--- src/rtl/spi_pkg.sv ---
// SPI controller shared types and mode constants.
// Imported by spi_sck_gen and spi_ctrl_master.
package spi_pkg;

  typedef enum logic [2:0] {
    ST_IDLE,
    ST_LEAD,
    ST_TX,
    ST_PAUSE,
    ST_RX,
    ST_TRAIL,
    ST_GAP
  } spi_ctrl_state_t;

  // Mode 0: SCK idles low, data sampled on rising edge.
  localparam logic SPI_CPOL = 1'b0;
  localparam logic SPI_CPHA = 1'b0;

  // Counter width for a 0..n-1 counter, never narrower than 1 bit.
  function automatic int unsigned cnt_w(input int unsigned n);
    return (n > 1) ? $clog2(n) : 1;
  endfunction

endpackage

--- src/rtl/spi_sck_gen.sv ---
// SCK divider: CLK_DIV clk cycles per half-period.
// Held low while disabled; rise/fall ticks flag the edge about to occur.
module spi_sck_gen
  import spi_pkg::*;
#(
  parameter int unsigned CLK_DIV = 2
) (
  input  logic clk,
  input  logic rst,
  input  logic en,
  output logic sck,
  output logic rise,
  output logic fall
);

  localparam int unsigned CW = cnt_w(CLK_DIV);
  localparam logic [CW-1:0] HALF_LAST = CW'(CLK_DIV - 1);

  logic [CW-1:0] hcnt;
  logic          wrap;

  assign wrap = en && (hcnt == HALF_LAST);
  assign rise = wrap && !sck;
  assign fall = wrap && sck;

  // Half-period counter; toggles SCK at each wrap, restarts low on disable.
  always_ff @(posedge clk) begin
    if (rst || !en) begin
      hcnt <= '0;
      sck  <= 1'b0;
    end else if (wrap) begin
      hcnt <= '0;
      sck  <= ~sck;
    end else begin
      hcnt <= hcnt + CW'(1);
    end
  end

endmodule

--- src/rtl/spi_ctrl_master.sv ---
// SPI mode-0 controller: one CS-low window holds TX, PAUSE and RX phases.
// FSM and shift registers live here; SCK timing comes from spi_sck_gen.
module spi_ctrl_master
  import spi_pkg::*;
#(
  parameter int unsigned LENGTH_SEND_C     = 16,
  parameter int unsigned LENGTH_RECIEVED_C = 16,
  parameter int unsigned LENGTH_COUNT_C    = 6,
  parameter int unsigned PAUSE             = 10,
  parameter int unsigned CLK_DIV           = 2
) (
  input  logic                         clk,
  input  logic                         rst,
  input  logic                         start,
  input  logic [LENGTH_SEND_C-1:0]     tx_data,
  output logic                         busy,
  output logic                         done,
  output logic [LENGTH_RECIEVED_C-1:0] rx_data,
  output logic                         SCK,
  output logic                         CS,
  output logic                         COPI,
  input  logic                         CIPO
);

  localparam int unsigned CW = cnt_w(CLK_DIV);
  localparam int unsigned PW = cnt_w(PAUSE);
  localparam int unsigned LC = LENGTH_COUNT_C;

  localparam logic [CW-1:0] HALF_LAST  = CW'(CLK_DIV - 1);
  localparam logic [PW-1:0] PAUSE_LAST =
    PW'((PAUSE > 0) ? (PAUSE - 1) : 0);
  localparam logic [LC-1:0] TX_LAST = LC'(LENGTH_SEND_C - 1);
  localparam logic [LC-1:0] RX_LAST = LC'(LENGTH_RECIEVED_C - 1);

  spi_ctrl_state_t state;

  logic [LENGTH_SEND_C-1:0]     tx_sh;
  logic [LENGTH_RECIEVED_C-1:0] rx_sh;
  logic [LC-1:0]                bit_cnt;
  logic [CW-1:0]                cnt;
  logic [PW-1:0]                pcnt;

  logic sck_en;
  logic sck_lvl;
  logic sck_rise;
  logic sck_fall;
  logic shift_tick;
  logic sample_tick;

  assign sck_en = (state == ST_TX) || (state == ST_RX);

  spi_sck_gen #(
    .CLK_DIV(CLK_DIV)
  ) u_sck_gen (
    .clk (clk),
    .rst (rst),
    .en  (sck_en),
    .sck (sck_lvl),
    .rise(sck_rise),
    .fall(sck_fall)
  );

  assign SCK         = sck_lvl ^ SPI_CPOL;
  assign shift_tick  = SPI_CPHA ? sck_rise : sck_fall;
  assign sample_tick = SPI_CPHA ? sck_fall : sck_rise;

  // Frame sequencer; every output is a register so CS/COPI never glitch.
  always_ff @(posedge clk) begin
    if (rst) begin
      state   <= ST_IDLE;
      CS      <= 1'b1;
      COPI    <= 1'b0;
      busy    <= 1'b0;
      done    <= 1'b0;
      rx_data <= '0;
      tx_sh   <= '0;
      rx_sh   <= '0;
      bit_cnt <= '0;
      cnt     <= '0;
      pcnt    <= '0;
    end else begin
      done <= 1'b0;
      unique case (state)
        ST_IDLE: begin
          if (start) begin
            tx_sh <= tx_data;
            COPI  <= tx_data[LENGTH_SEND_C-1];
            CS    <= 1'b0;
            busy  <= 1'b1;
            cnt   <= '0;
            state <= ST_LEAD;
          end
        end
        ST_LEAD: begin
          if (cnt == HALF_LAST) begin
            cnt     <= '0;
            bit_cnt <= '0;
            state   <= ST_TX;
          end else begin
            cnt <= cnt + CW'(1);
          end
        end
        ST_TX: begin
          if (shift_tick) begin
            if (bit_cnt == TX_LAST) begin
              COPI    <= 1'b0;
              bit_cnt <= '0;
              pcnt    <= '0;
              state   <= (PAUSE == 0) ? ST_RX : ST_PAUSE;
            end else begin
              bit_cnt <= bit_cnt + LC'(1);
              tx_sh   <= tx_sh << 1;
              COPI    <= tx_sh[LENGTH_SEND_C-2];
            end
          end
        end
        ST_PAUSE: begin
          if (pcnt == PAUSE_LAST) begin
            state <= ST_RX;
          end else begin
            pcnt <= pcnt + PW'(1);
          end
        end
        ST_RX: begin
          if (sample_tick) begin
            rx_sh <= {rx_sh[LENGTH_RECIEVED_C-2:0], CIPO};
          end
          if (shift_tick) begin
            if (bit_cnt == RX_LAST) begin
              cnt   <= '0;
              state <= ST_TRAIL;
            end else begin
              bit_cnt <= bit_cnt + LC'(1);
            end
          end
        end
        ST_TRAIL: begin
          if (cnt == HALF_LAST) begin
            CS      <= 1'b1;
            done    <= 1'b1;
            rx_data <= rx_sh;
            cnt     <= '0;
            state   <= ST_GAP;
          end else begin
            cnt <= cnt + CW'(1);
          end
        end
        ST_GAP: begin
          if (cnt == HALF_LAST) begin
            busy  <= 1'b0;
            state <= ST_IDLE;
          end else begin
            cnt <= cnt + CW'(1);
          end
        end
        default: begin
          state <= ST_IDLE;
        end
      endcase
    end
  end

endmodule

--- config.mk ---
export PLATFORM = asap7
export DESIGN_NAME = spi_ctrl_master
export DESIGN_NICKNAME = d
export VERILOG_FILES = /design/src/rtl/spi_pkg.sv /design/src/rtl/spi_sck_gen.sv /design/src/rtl/spi_ctrl_master.sv
export SDC_FILE = /design/constraint.sdc
export NUM_CORES = 1
export LEC_CHECK = 0
export BUFFER_PORTS_ARGS = -buffer_cell BUFx2_ASAP7_75t_R
export CORE_ASPECT_RATIO = 1.4
export CORE_MARGIN = 1.2
export CORE_UTILIZATION = 50
export CORNER = TC
export DETAILED_ROUTE_END_ITERATION = 16
export GPL_TIMING_DRIVEN = 1
export PLACE_DENSITY = 0.71
export SLEW_MARGIN = 15
export SYNTH_ARGS = -nofsm -noshare
export SYNTH_HDL_FRONTEND = slang
export SYNTH_SLANG_ARGS = --single-unit
--- constraint.sdc ---
# times in ps, capacitances in fF
create_clock -name clk -period 625 [get_ports clk]
set_input_delay 62.5 -clock clk [delete_from_list [all_inputs] [get_ports clk]]
set_output_delay 62.5 -clock clk [all_outputs]
set_load 2 [all_outputs]
==> results of run 1 <==
==> path summary, 6_finish.rpt <==
kind / end / start / depth (start not counted) / slack, ps
worst max-delay path: rx_sh[3] / state[2] / 5 / 256
worst min-delay path: rx_sh[0] / CIPO / 2 / 31
worst max register to register: rx_sh[3] / state[2] / 5 / 256
worst min register to register: tx_sh[1] / tx_sh[1] / 1 / 57
==> kinds of logic after synthesis <==
kind of cell	after synthesis	synth area share, %
and+or+nand+nor	101	19.83
buffers and inverters	79	9.930
AOI/OAI and AO/OA	116	28.75
xor gates and xnor gates	2	0.6701
DFF	67	40.82
==> cells in the final DEF, fill, tap and decap left out, types with 2 or more instances in the layout <==
cell type  count
AO21x1        24
BUFx2         41
OR5x1          2
INVx4          2
OA21x2        11
NOR2x1         9
AND3x1        13
NAND2x2        2
BUFx4          9
INVx1         52
OR2x2          3
XOR2x2         2
AOI21x1        5
INVx5          2
NAND2x1       41
OR4x1          2
AND4x1         6
OR3x1         13
AO221x1        2
AND2x2         6
AOI211x1      16
BUFx10         2
DFFHQNx1      67
OA211x2       49
AO21x2         2
AO32x1         4
BUFx4f         2
==> critical path, stage by stage (launching register included) <==
cell and delay [ps]:
DFFHQNx1 91, INVx4 44, NAND2x1 18, OR4x1 130
NAND2x1 35, OA211x2 32
==> report_power, final <==
part	internal (mW)	total (mW)	switching, mW	leakage (nW)
Clock	0.0481	0.0931	0.0450	2.23
Sequential	0.153	0.170	0.0170	14.8
Combinational	0.0419	0.0951	0.0532	30.0
==> metal layers <==
| layer | GRT usage [%] | wire length, um | vias up |
|---|---|---|---|
| M2 | 14.61 | 320 | 1638 |
| M6 | 0 | 0 | 0 |
| M3 | 13.56 | 406 | 135 |
| M4 | 1.841 | 44 | 40 |
| M1 | - | - | 1326 |
| M7 | 0 | 0 | - |
| M5 | 3.304 | 36 | 2 |
==> registers in the layout, summed over array words and instances, names as in the netlist <==
name,cells
rx_data,16
rx_sh,16
tx_sh,15
bit_cnt,6
pcnt,4
state,3
COPI,1
CS,1
busy,1
cnt,1
done,1
u_sck_gen.hcnt,1
u_sck_gen.sck,1
==> final cells by class <==
cell class / count / area [um2] / area share, %
Timing Repair Buffer: 41 / 3.003 / 5.675
Clock inverter: 2 / 0.1750 / 0.3306
Tap cell: 84 / 2.449 / 4.628
Multi-Input combinational cell: 219 / 23.58 / 44.55
Inverter: 55 / 2.552 / 4.821
Clock buffer: 14 / 1.633 / 3.085
Sequential cell: 67 / 19.54 / 36.91
==> stage by stage <==
step	hold WS [ps]	instances
2_1_floorplan	55.42	365
3_5_place_dp	57.21	466
3_3_place_gp	57.04	466
5_1_grt	27.51	482
6_report	30.73	482
4_1_cts	29.04	482
==> synthesized netlist by cell type <==
master	number	area share [%]
OR2x2	3	0.55
AO32x1	4	0.97
INVx1	52	4.8
AND3x1	13	2.4
NAND2x2	2	0.61
NAND2x1	41	7.5
OR4x1	2	0.43
BUFx8	1	0.37
OA211x2	49	12
OR5x1	2	0.49
AO21x2	2	0.43
OA21x2	11	2.3
XOR2x2	2	0.67
AND2x2	6	1.1
AO22x1	1	0.27
AOI21x1	5	1.2
AOI221x1	1	0.43
AOI211x1	16	5.8
BUFx2	15	2.3
NOR2x1	9	1.6
AO221x1	2	0.61
OR4x2	1	0.24
DFFHQNx1	67	41
NAND3x1	1	0.34
AND4x1	6	1.3
OR3x1	13	2.4
BUFx6f	4	1.2
AO21x1	24	4.4
NOR2x2	1	0.30
INVx4	2	0.37
INVx5	1	0.21
AND5x2	1	0.61
OAI22x1	1	0.30
BUFx3	4	0.73
==> flow_summary.json, run 1 <==
{
  "placed_cell_areas_um2": 51.12,
  "routability_congestion": 0.5709,
  "die_height_um": 13.98,
  "max_slew.worst_pin.slew_ps": 253.2,
  "postCtsSetupBuffers": 0,
  "synthesis.nets": 385,
  "clockBufferDepth": 2,
  "clock-sinks": 67,
  "cts_tree": "done",
  "min_period_ps": 368.7,
  "synth_area_um2": 47.87,
  "cts_repair_resizes": 0,
  "maxClockFrequency_mhz": 2712,
  "post_cts_hold_buffer_count": 0,
  "leakage_nw": 47.05,
  "route.detailed.drc": 0,
  "routed_wirelength_um": 808,
  "synth_cells": 365,
  "crit_path_end_kind": "register",
  "synth_warnings": 1,
  "clock_tree.htree_level_count": 3,
  "max-slew-margin-rel_pct": 20.87,
  "final_nets": 413,
  "grt_pass1_wl_um": 1336,
  "grt_setup_unrepaired": "no",
  "final_clock_skew_ps": 3.526,
  "detail-route-antenna-nets": 0,
  "core_um2": 93.08,
  "timing.final.setup_violations": 0,
  "seq_area_frac_synth_pct": 40.82,
  "diodes": 0,
  "hold_viol_final": 0,
  "finalCoreUtilization_pct": 56.86,
  "crit_type": "register to register",
  "clkTransAtPathRegs_ps": 21,
  "setup_slack_ps": 256.3,
  "synth.ff_latch_count": 67,
  "io_buffer_count": 40,
  "initial_utilization_pct": 51.43,
  "syn_avg_cell_area_um2": 0.1311,
  "power_mw": 0.3579,
  "floorplan.die_area_um2": 149.1,
  "power.density_mw_per_mm2": 6762,
  "route.vias.total": 3141,
  "cp.required_ps": 674,
  "clk_latency_ps": 62,
  "design.portCount": 41,
  "routed_wire_length_per_instance_um": 1.676,
  "run_status": "finished clean",
  "timing.critical_path.from_type": "register",
  "detailedRoute.firstPassIterationCount": 4,
  "fill_cells": 494,
  "drv_cap": 0,
  "final_min_period_over_clock_period_pct": 59.00,
  "floorplan.die.width_um": 10.67,
  "peakVddDrop_uv": 1696,
  "synth.lib_cells_used.distinct": 34,
  "arrival_ps": 418,
  "place_worst_setup_slack_ps": 253.9,
  "report.final.slew_viol_count": 0,
  "clk_root_buffer_cell": "BUFx4",
  "totalNegativeSetupSlack_ps": 0,
  "final_layout_size_suffix_gt1_share_pct": 34.67,
  "grt_start_max_net_pins": 38,
  "tritoncts.num_buffers": 9,
  "dp_hpwl_um": 560,
  "via_count_of_the_first_global_routing_pass": 3063,
  "detail_route.iter0.violations": 99,
  "holdCritPathClass": "input pin to register",
  "fp-row-count": 42,
  "final_cell_area_um2": 52.93,
  "area_growth_syn_to_layout_pct": 10.57,
  "grt_util_all_layers_pct": 6.826,
  "globalRouteOverflowTotal": 0,
  "cp_max_fo": 32,
  "route.detailed.vias_per_inst": 6.517
}
No activity file was read; power rests on OpenSTA's default activity.
==> run 2: changes to the inputs <==
==> constraint.sdc (replaced) <==
# times in ps, capacitances in fF
create_clock -name clk -period 385 [get_ports clk]
set_input_delay 38.5 -clock clk [delete_from_list [all_inputs] [get_ports clk]]
set_output_delay 38.5 -clock clk [all_outputs]
set_load 2 [all_outputs]
==> run 2 against run 1 <==
Non-clock buffer count grew 5. Die area is the same. Sequential share of layout area shrank 0.38 points. Register-to-register slack lost 190 ps. Critical endpoint is now tx_sh[4].
==> flow_summary.json, run 2 (synthesis gave the netlist of run 1 again) <==
{
  "final_nets": 418,
  "detail_route.iter0.violations": 75,
  "drv_cap": 0,
  "io_buffer_count": 40,
  "clkTransAtPathRegs_ps": 21,
  "power.density_mw_per_mm2": 11090,
  "globalRouteOverflowTotal": 0,
  "report.final.slew_viol_count": 0,
  "clockBufferDepth": 2,
  "die_height_um": 13.98,
  "cts_repair_resizes": 0,
  "route.detailed.vias_per_inst": 6.775,
  "route.detailed.drc": 0,
  "leakage_nw": 48.11,
  "min_period_ps": 315.8,
  "routed_wire_length_per_instance_um": 1.715,
  "arrival_ps": 362,
  "clk_root_buffer_cell": "BUFx4",
  "holdCritPathClass": "input pin to register",
  "initial_utilization_pct": 51.43,
  "via_count_of_the_first_global_routing_pass": 3081,
  "crit_type": "register to register",
  "max-slew-margin-rel_pct": 57.85,
  "max_slew.worst_pin.slew_ps": 134.9,
  "routed_wirelength_um": 832,
  "totalNegativeSetupSlack_ps": 0,
  "clock-sinks": 67,
  "clock_tree.htree_level_count": 3,
  "route.vias.total": 3286,
  "fp-row-count": 42,
  "core_um2": 93.08,
  "maxClockFrequency_mhz": 3167,
  "fill_cells": 505,
  "detail-route-antenna-nets": 0,
  "grt_start_max_net_pins": 49,
  "timing.final.setup_violations": 0,
  "floorplan.die_area_um2": 149.1,
  "run_status": "finished clean",
  "postCtsSetupBuffers": 0,
  "detailedRoute.firstPassIterationCount": 4,
  "cp_max_fo": 14,
  "grt_util_all_layers_pct": 7.159,
  "layout.cells.most_common_list": "DFFHQNx1, INVx1, OA211x2, NAND2x1, BUFx2",
  "area_growth_syn_to_layout_pct": 11.73,
  "design.portCount": 41,
  "final_clock_skew_ps": 3.578,
  "cts_tree": "done",
  "crit_path_end_kind": "register",
  "post_cts_hold_buffer_count": 0,
  "final_layout_size_suffix_gt1_share_pct": 35.16,
  "grt_setup_unrepaired": "no",
  "tritoncts.num_buffers": 9,
  "grt_pass1_wl_um": 1376,
  "dp_hpwl_um": 567.7,
  "final_min_period_over_clock_period_pct": 82.02,
  "timing.hold.ws_ps": 6.612,
  "cp.required_ps": 431,
  "routability_congestion": 0.5609,
  "floorplan.die.width_um": 10.67,
  "largest_registers": "rx_data (16), rx_sh (16), tx_sh (15)",
  "clk_latency_ps": 62,
  "timing.critical_path.from_type": "register",
  "peakVddDrop_uv": 3064,
  "hold_viol_final": 0,
  "diodes": 0,
  "mostFrequentLayoutCell": "DFFHQNx1"
}
==> run 2: changes by cell type in the layout (fill, tap and decap cells not counted) <==
cell / delta
BUFx6f: +1
INVx5: -1
BUFx24: +1
BUFx10: -1
BUFx3: +4
INVx3: -1
==> run 2: cell type report <==
| type | count | area, um2 | area share [%] |
|---|---|---|---|
| Timing Repair Buffer | 46 | 3.499 | 6.543 |
| Tap cell | 84 | 2.449 | 4.580 |
| Multi-Input combinational cell | 219 | 23.58 | 44.08 |
| Inverter | 55 | 2.552 | 4.771 |
| Clock buffer | 14 | 1.866 | 3.490 |
| Sequential cell | 67 | 19.54 | 36.53 |
==> run 2: metrics by stage <==
step / util, % / power [mW] / worst slack (ps) / instance area [um2] / std cells
3_5_place_dp: 55.45 / 0.4423 / 75.59 / 51.61 / 471
3_3_place_gp: 55.45 / 0.4414 / 77.12 / 51.61 / 471
6_report: 57.46 / 0.5932 / 69.24 / 53.48 / 485
5_1_grt: 57.46 / 0.6114 / 59.67 / 53.48 / 485
4_1_cts: 57.46 / 0.5953 / 71.50 / 53.48 / 485
2_1_floorplan: - / 0.4312 / 116.3 / 47.87 / 365
==> run 2: per-layer routing <==
layer  part of all wire, %  track usage [%]  up-vias  wire, um
M1                       -                -     1334         -
M2                      37            14.72     1767       309
M3                      52            14.42      148       431
M4                     6.4            2.363       37        53
M5                     4.4            3.442        0        37
M6                       0                0        0         0
M7                       0                0        -         0
==> run 2: worst max-delay path, stage by stage, from the launching register on <==
cell and delay (ps):
DFFHQNx1 103, NAND2x1 49, AO21x1 40, AOI21x1 36
OA211x2 54, AOI211x1 16
==> run 2: worst paths after layout <==
kind	from	cells after the start	slack [ps]	end
worst max-delay path	state[1]	5	69	tx_sh[4]
worst min-delay path	CIPO	2	7	rx_sh[0]
worst max register to register	state[1]	5	69	tx_sh[4]
worst min register to register	tx_sh[8]	1	57	tx_sh[8]
==> run 2: report_power, final <==
group	switching, mW	internal [mW]
clock	0.0687	0.0905
combinational	0.0917	0.0711
sequential	0.0230	0.248
==> run 3: changes to the inputs <==
--- a/config.mk
+++ b/config.mk
@@ -12,7 +12,7 @@
 export CORNER = TC
 export DETAILED_ROUTE_END_ITERATION = 16
 export GPL_TIMING_DRIVEN = 1
-export PLACE_DENSITY = 0.71
+export PLACE_DENSITY = 0.74
 export SLEW_MARGIN = 15
 export SYNTH_ARGS = -nofsm -noshare
 export SYNTH_HDL_FRONTEND = slang
==> constraint.sdc (replaced) <==
# times in ps, capacitances in fF
create_clock -name clk -period 280 [get_ports clk]
set_input_delay 28 -clock clk [delete_from_list [all_inputs] [get_ports clk]]
set_output_delay 28 -clock clk [all_outputs]
set_load 2 [all_outputs]
==> run 3 against run 2 <==
Clock-buffer cell count decreased by 1. Via count increased by 0.85%. Die area unchanged. Worst hold slack improved by 1.6 ps. Final area increased by 2.3%. Maximum frequency increased by 19%. Cell count increased by 3.5%. Worst setup slack got worse by 55 ps. Critical path type unchanged. Highest routed layer unchanged.
==> flow_summary.json, run 3 (synthesis gave the netlist of run 1 again) <==
{
  "run_status": "finished clean",
  "power_mw": 0.8102,
  "floorplan.die_area_um2": 149.1,
  "worstRegToRegCells": 6,
  "design.portCount": 41,
  "max_slew.worst_pin.slew_ps": 123.3,
  "io_buffer_count": 40,
  "finalCoreUtilization_pct": 58.80,
  "setup_slack_ps": 14.15,
  "cts_tree": "done",
  "detail_route.iter0.violations": 76,
  "fp-row-count": 42,
  "route.vias.total": 3314,
  "clk_latency_ps": 62,
  "area.sequential_um2": 19.54,
  "die_height_um": 13.98,
  "layout.cells.most_common_list": "DFFHQNx1, INVx1, OA211x2, BUFx2, NAND2x1",
  "fill_cells": 498,
  "min_period_ps": 265.9,
  "tritoncts.num_buffers": 9,
  "route.detailed.drc": 0,
  "report.final.slew_viol_count": 0,
  "clkTransAtPathRegs_ps": 22,
  "place_worst_setup_slack_ps": 16.89,
  "final_cell_area_um2": 54.73,
  "max-slew-margin-rel_pct": 61.46,
  "routed_wire_length_per_instance_um": 1.705,
  "clock_tree.htree_level_count": 3,
  "final_nets": 433,
  "routed_wirelength_um": 856,
  "route.detailed.vias_per_inst": 6.602,
  "dp_hpwl_um": 604.8,
  "final_clock_skew_ps": 3.920,
  "peakVddDrop_uv": 3632,
  "arrival_ps": 313,
  "largest_registers": "rx_data (16), rx_sh (16), tx_sh (15)",
  "holdCritPathClass": "input pin to register",
  "cp.required_ps": 327,
  "drv_cap": 0,
  "clockBufferDepth": 2,
  "initial_utilization_pct": 51.43,
  "timing.final.setup_violations": 0,
  "wl_m4_um": 57,
  "clock-sinks": 67,
  "placed_cell_areas_um2": 52.84,
  "routability_congestion": 0.5581,
  "cp_max_fo": 14,
  "core_um2": 93.08,
  "timing.hold.worst_endpoint": "COPI",
  "via_count_of_the_first_global_routing_pass": 3255,
  "globalRouteOverflowTotal": 0,
  "timing.critical_path.from_type": "register",
  "leakage_nw": 50.45,
  "grt_start_max_net_pins": 33,
  "final_min_period_over_clock_period_pct": 94.95,
  "final_layout_size_suffix_gt1_share_pct": 37.56,
  "multi_input_comb_area_um2": 23.69,
  "area_growth_syn_to_layout_pct": 14.35,
  "postCtsSetupBuffers": 0,
  "crit_path_end_kind": "register",
  "crit_type": "register to register",
  "reg2reg_from": "state[1]",
  "timing.hold.worst_path_depth": 4,
  "grt_setup_unrepaired": "no",
  "diodes": 0,
  "maxClockFrequency_mhz": 3762,
  "grt_util_all_layers_pct": 7.442,
  "m3RoutedLength_um": 438,
  "critical_path.reg2reg.endpoint": "tx_sh[8]",
  "worst_hold_path_startpoint": "tx_data[15]",
  "totalNegativeSetupSlack_ps": 0,
  "floorplan.die.width_um": 10.67,
  "r2r_setup_slack_ps": 14,
  "detailedRoute.firstPassIterationCount": 4,
  "detail-route-antenna-nets": 0,
  "wirelength_m2_um": 329,
  "clk_root_buffer_cell": "BUFx4",
  "grt_pass1_wl_um": 1440,
  "power.density_mw_per_mm2": 14800,
  "mostFrequentLayoutCell": "DFFHQNx1",
  "hold_viol_final": 0
}
[run 3: metrics by stage]
stage                     cells  hold WS (ps)
after floorplan             365         47.40
after global placement      483         57.12
after detailed placement    483         57.64
after CTS                   501         7.058
after global routing        502         5.966
final                       502         8.211
[run 3: layout make-up]
class | instances | share of cell area, %
Multi-Input combinational cell | 220 | 43.29
Clock inverter | 3 | 0.4529
Timing Repair Buffer | 60 | 8.897
Sequential cell | 67 | 35.70
Tap cell | 84 | 4.475
Inverter | 55 | 4.662
Clock buffer | 13 | 2.531
[run 3: worst max path at each step]
stage                    start    endpoint  slack (ps)
finish                state[1]    tx_sh[8]          14
global route          state[1]    tx_sh[7]           4
CTS                   state[2]   tx_sh[13]          14
detailed placement  bit_cnt[0]  bit_cnt[2]          17
global placement    bit_cnt[0]  bit_cnt[2]          18
floorplan           bit_cnt[0]         cnt          11
[run 3: report_power, final]
group	switching, mW	internal [mW]
Clock	0.102	0.0910
Sequential	0.0216	0.341
Combinational	0.143	0.112
[run 3: timing repair]
action / in CTS / in global routing
gates resized for setup: 0 / 0
hold endpoints to repair: 2 / 0
hold buffers: 2 / 0
setup endpoints to repair: 0 / 1
[run 3: worst max-delay path, cell delays in order (launching register included)]
cell and delay, ps:
DFFHQNx1 55, BUFx6f 28, OR3x1 32, AO21x1 37, AO21x2 48, BUFx6f 30, AOI211x1 16
[run 3: metal layers]
metal	global-route usage [%]	share of wire [%]	up-vias
M1	-	-	1368
M2	15.55	38	1770
M3	15.13	51	145
M4	2.721	6.7	31
M5	2.863	3.6	0
M6	0	0	0
M7	0	0	-
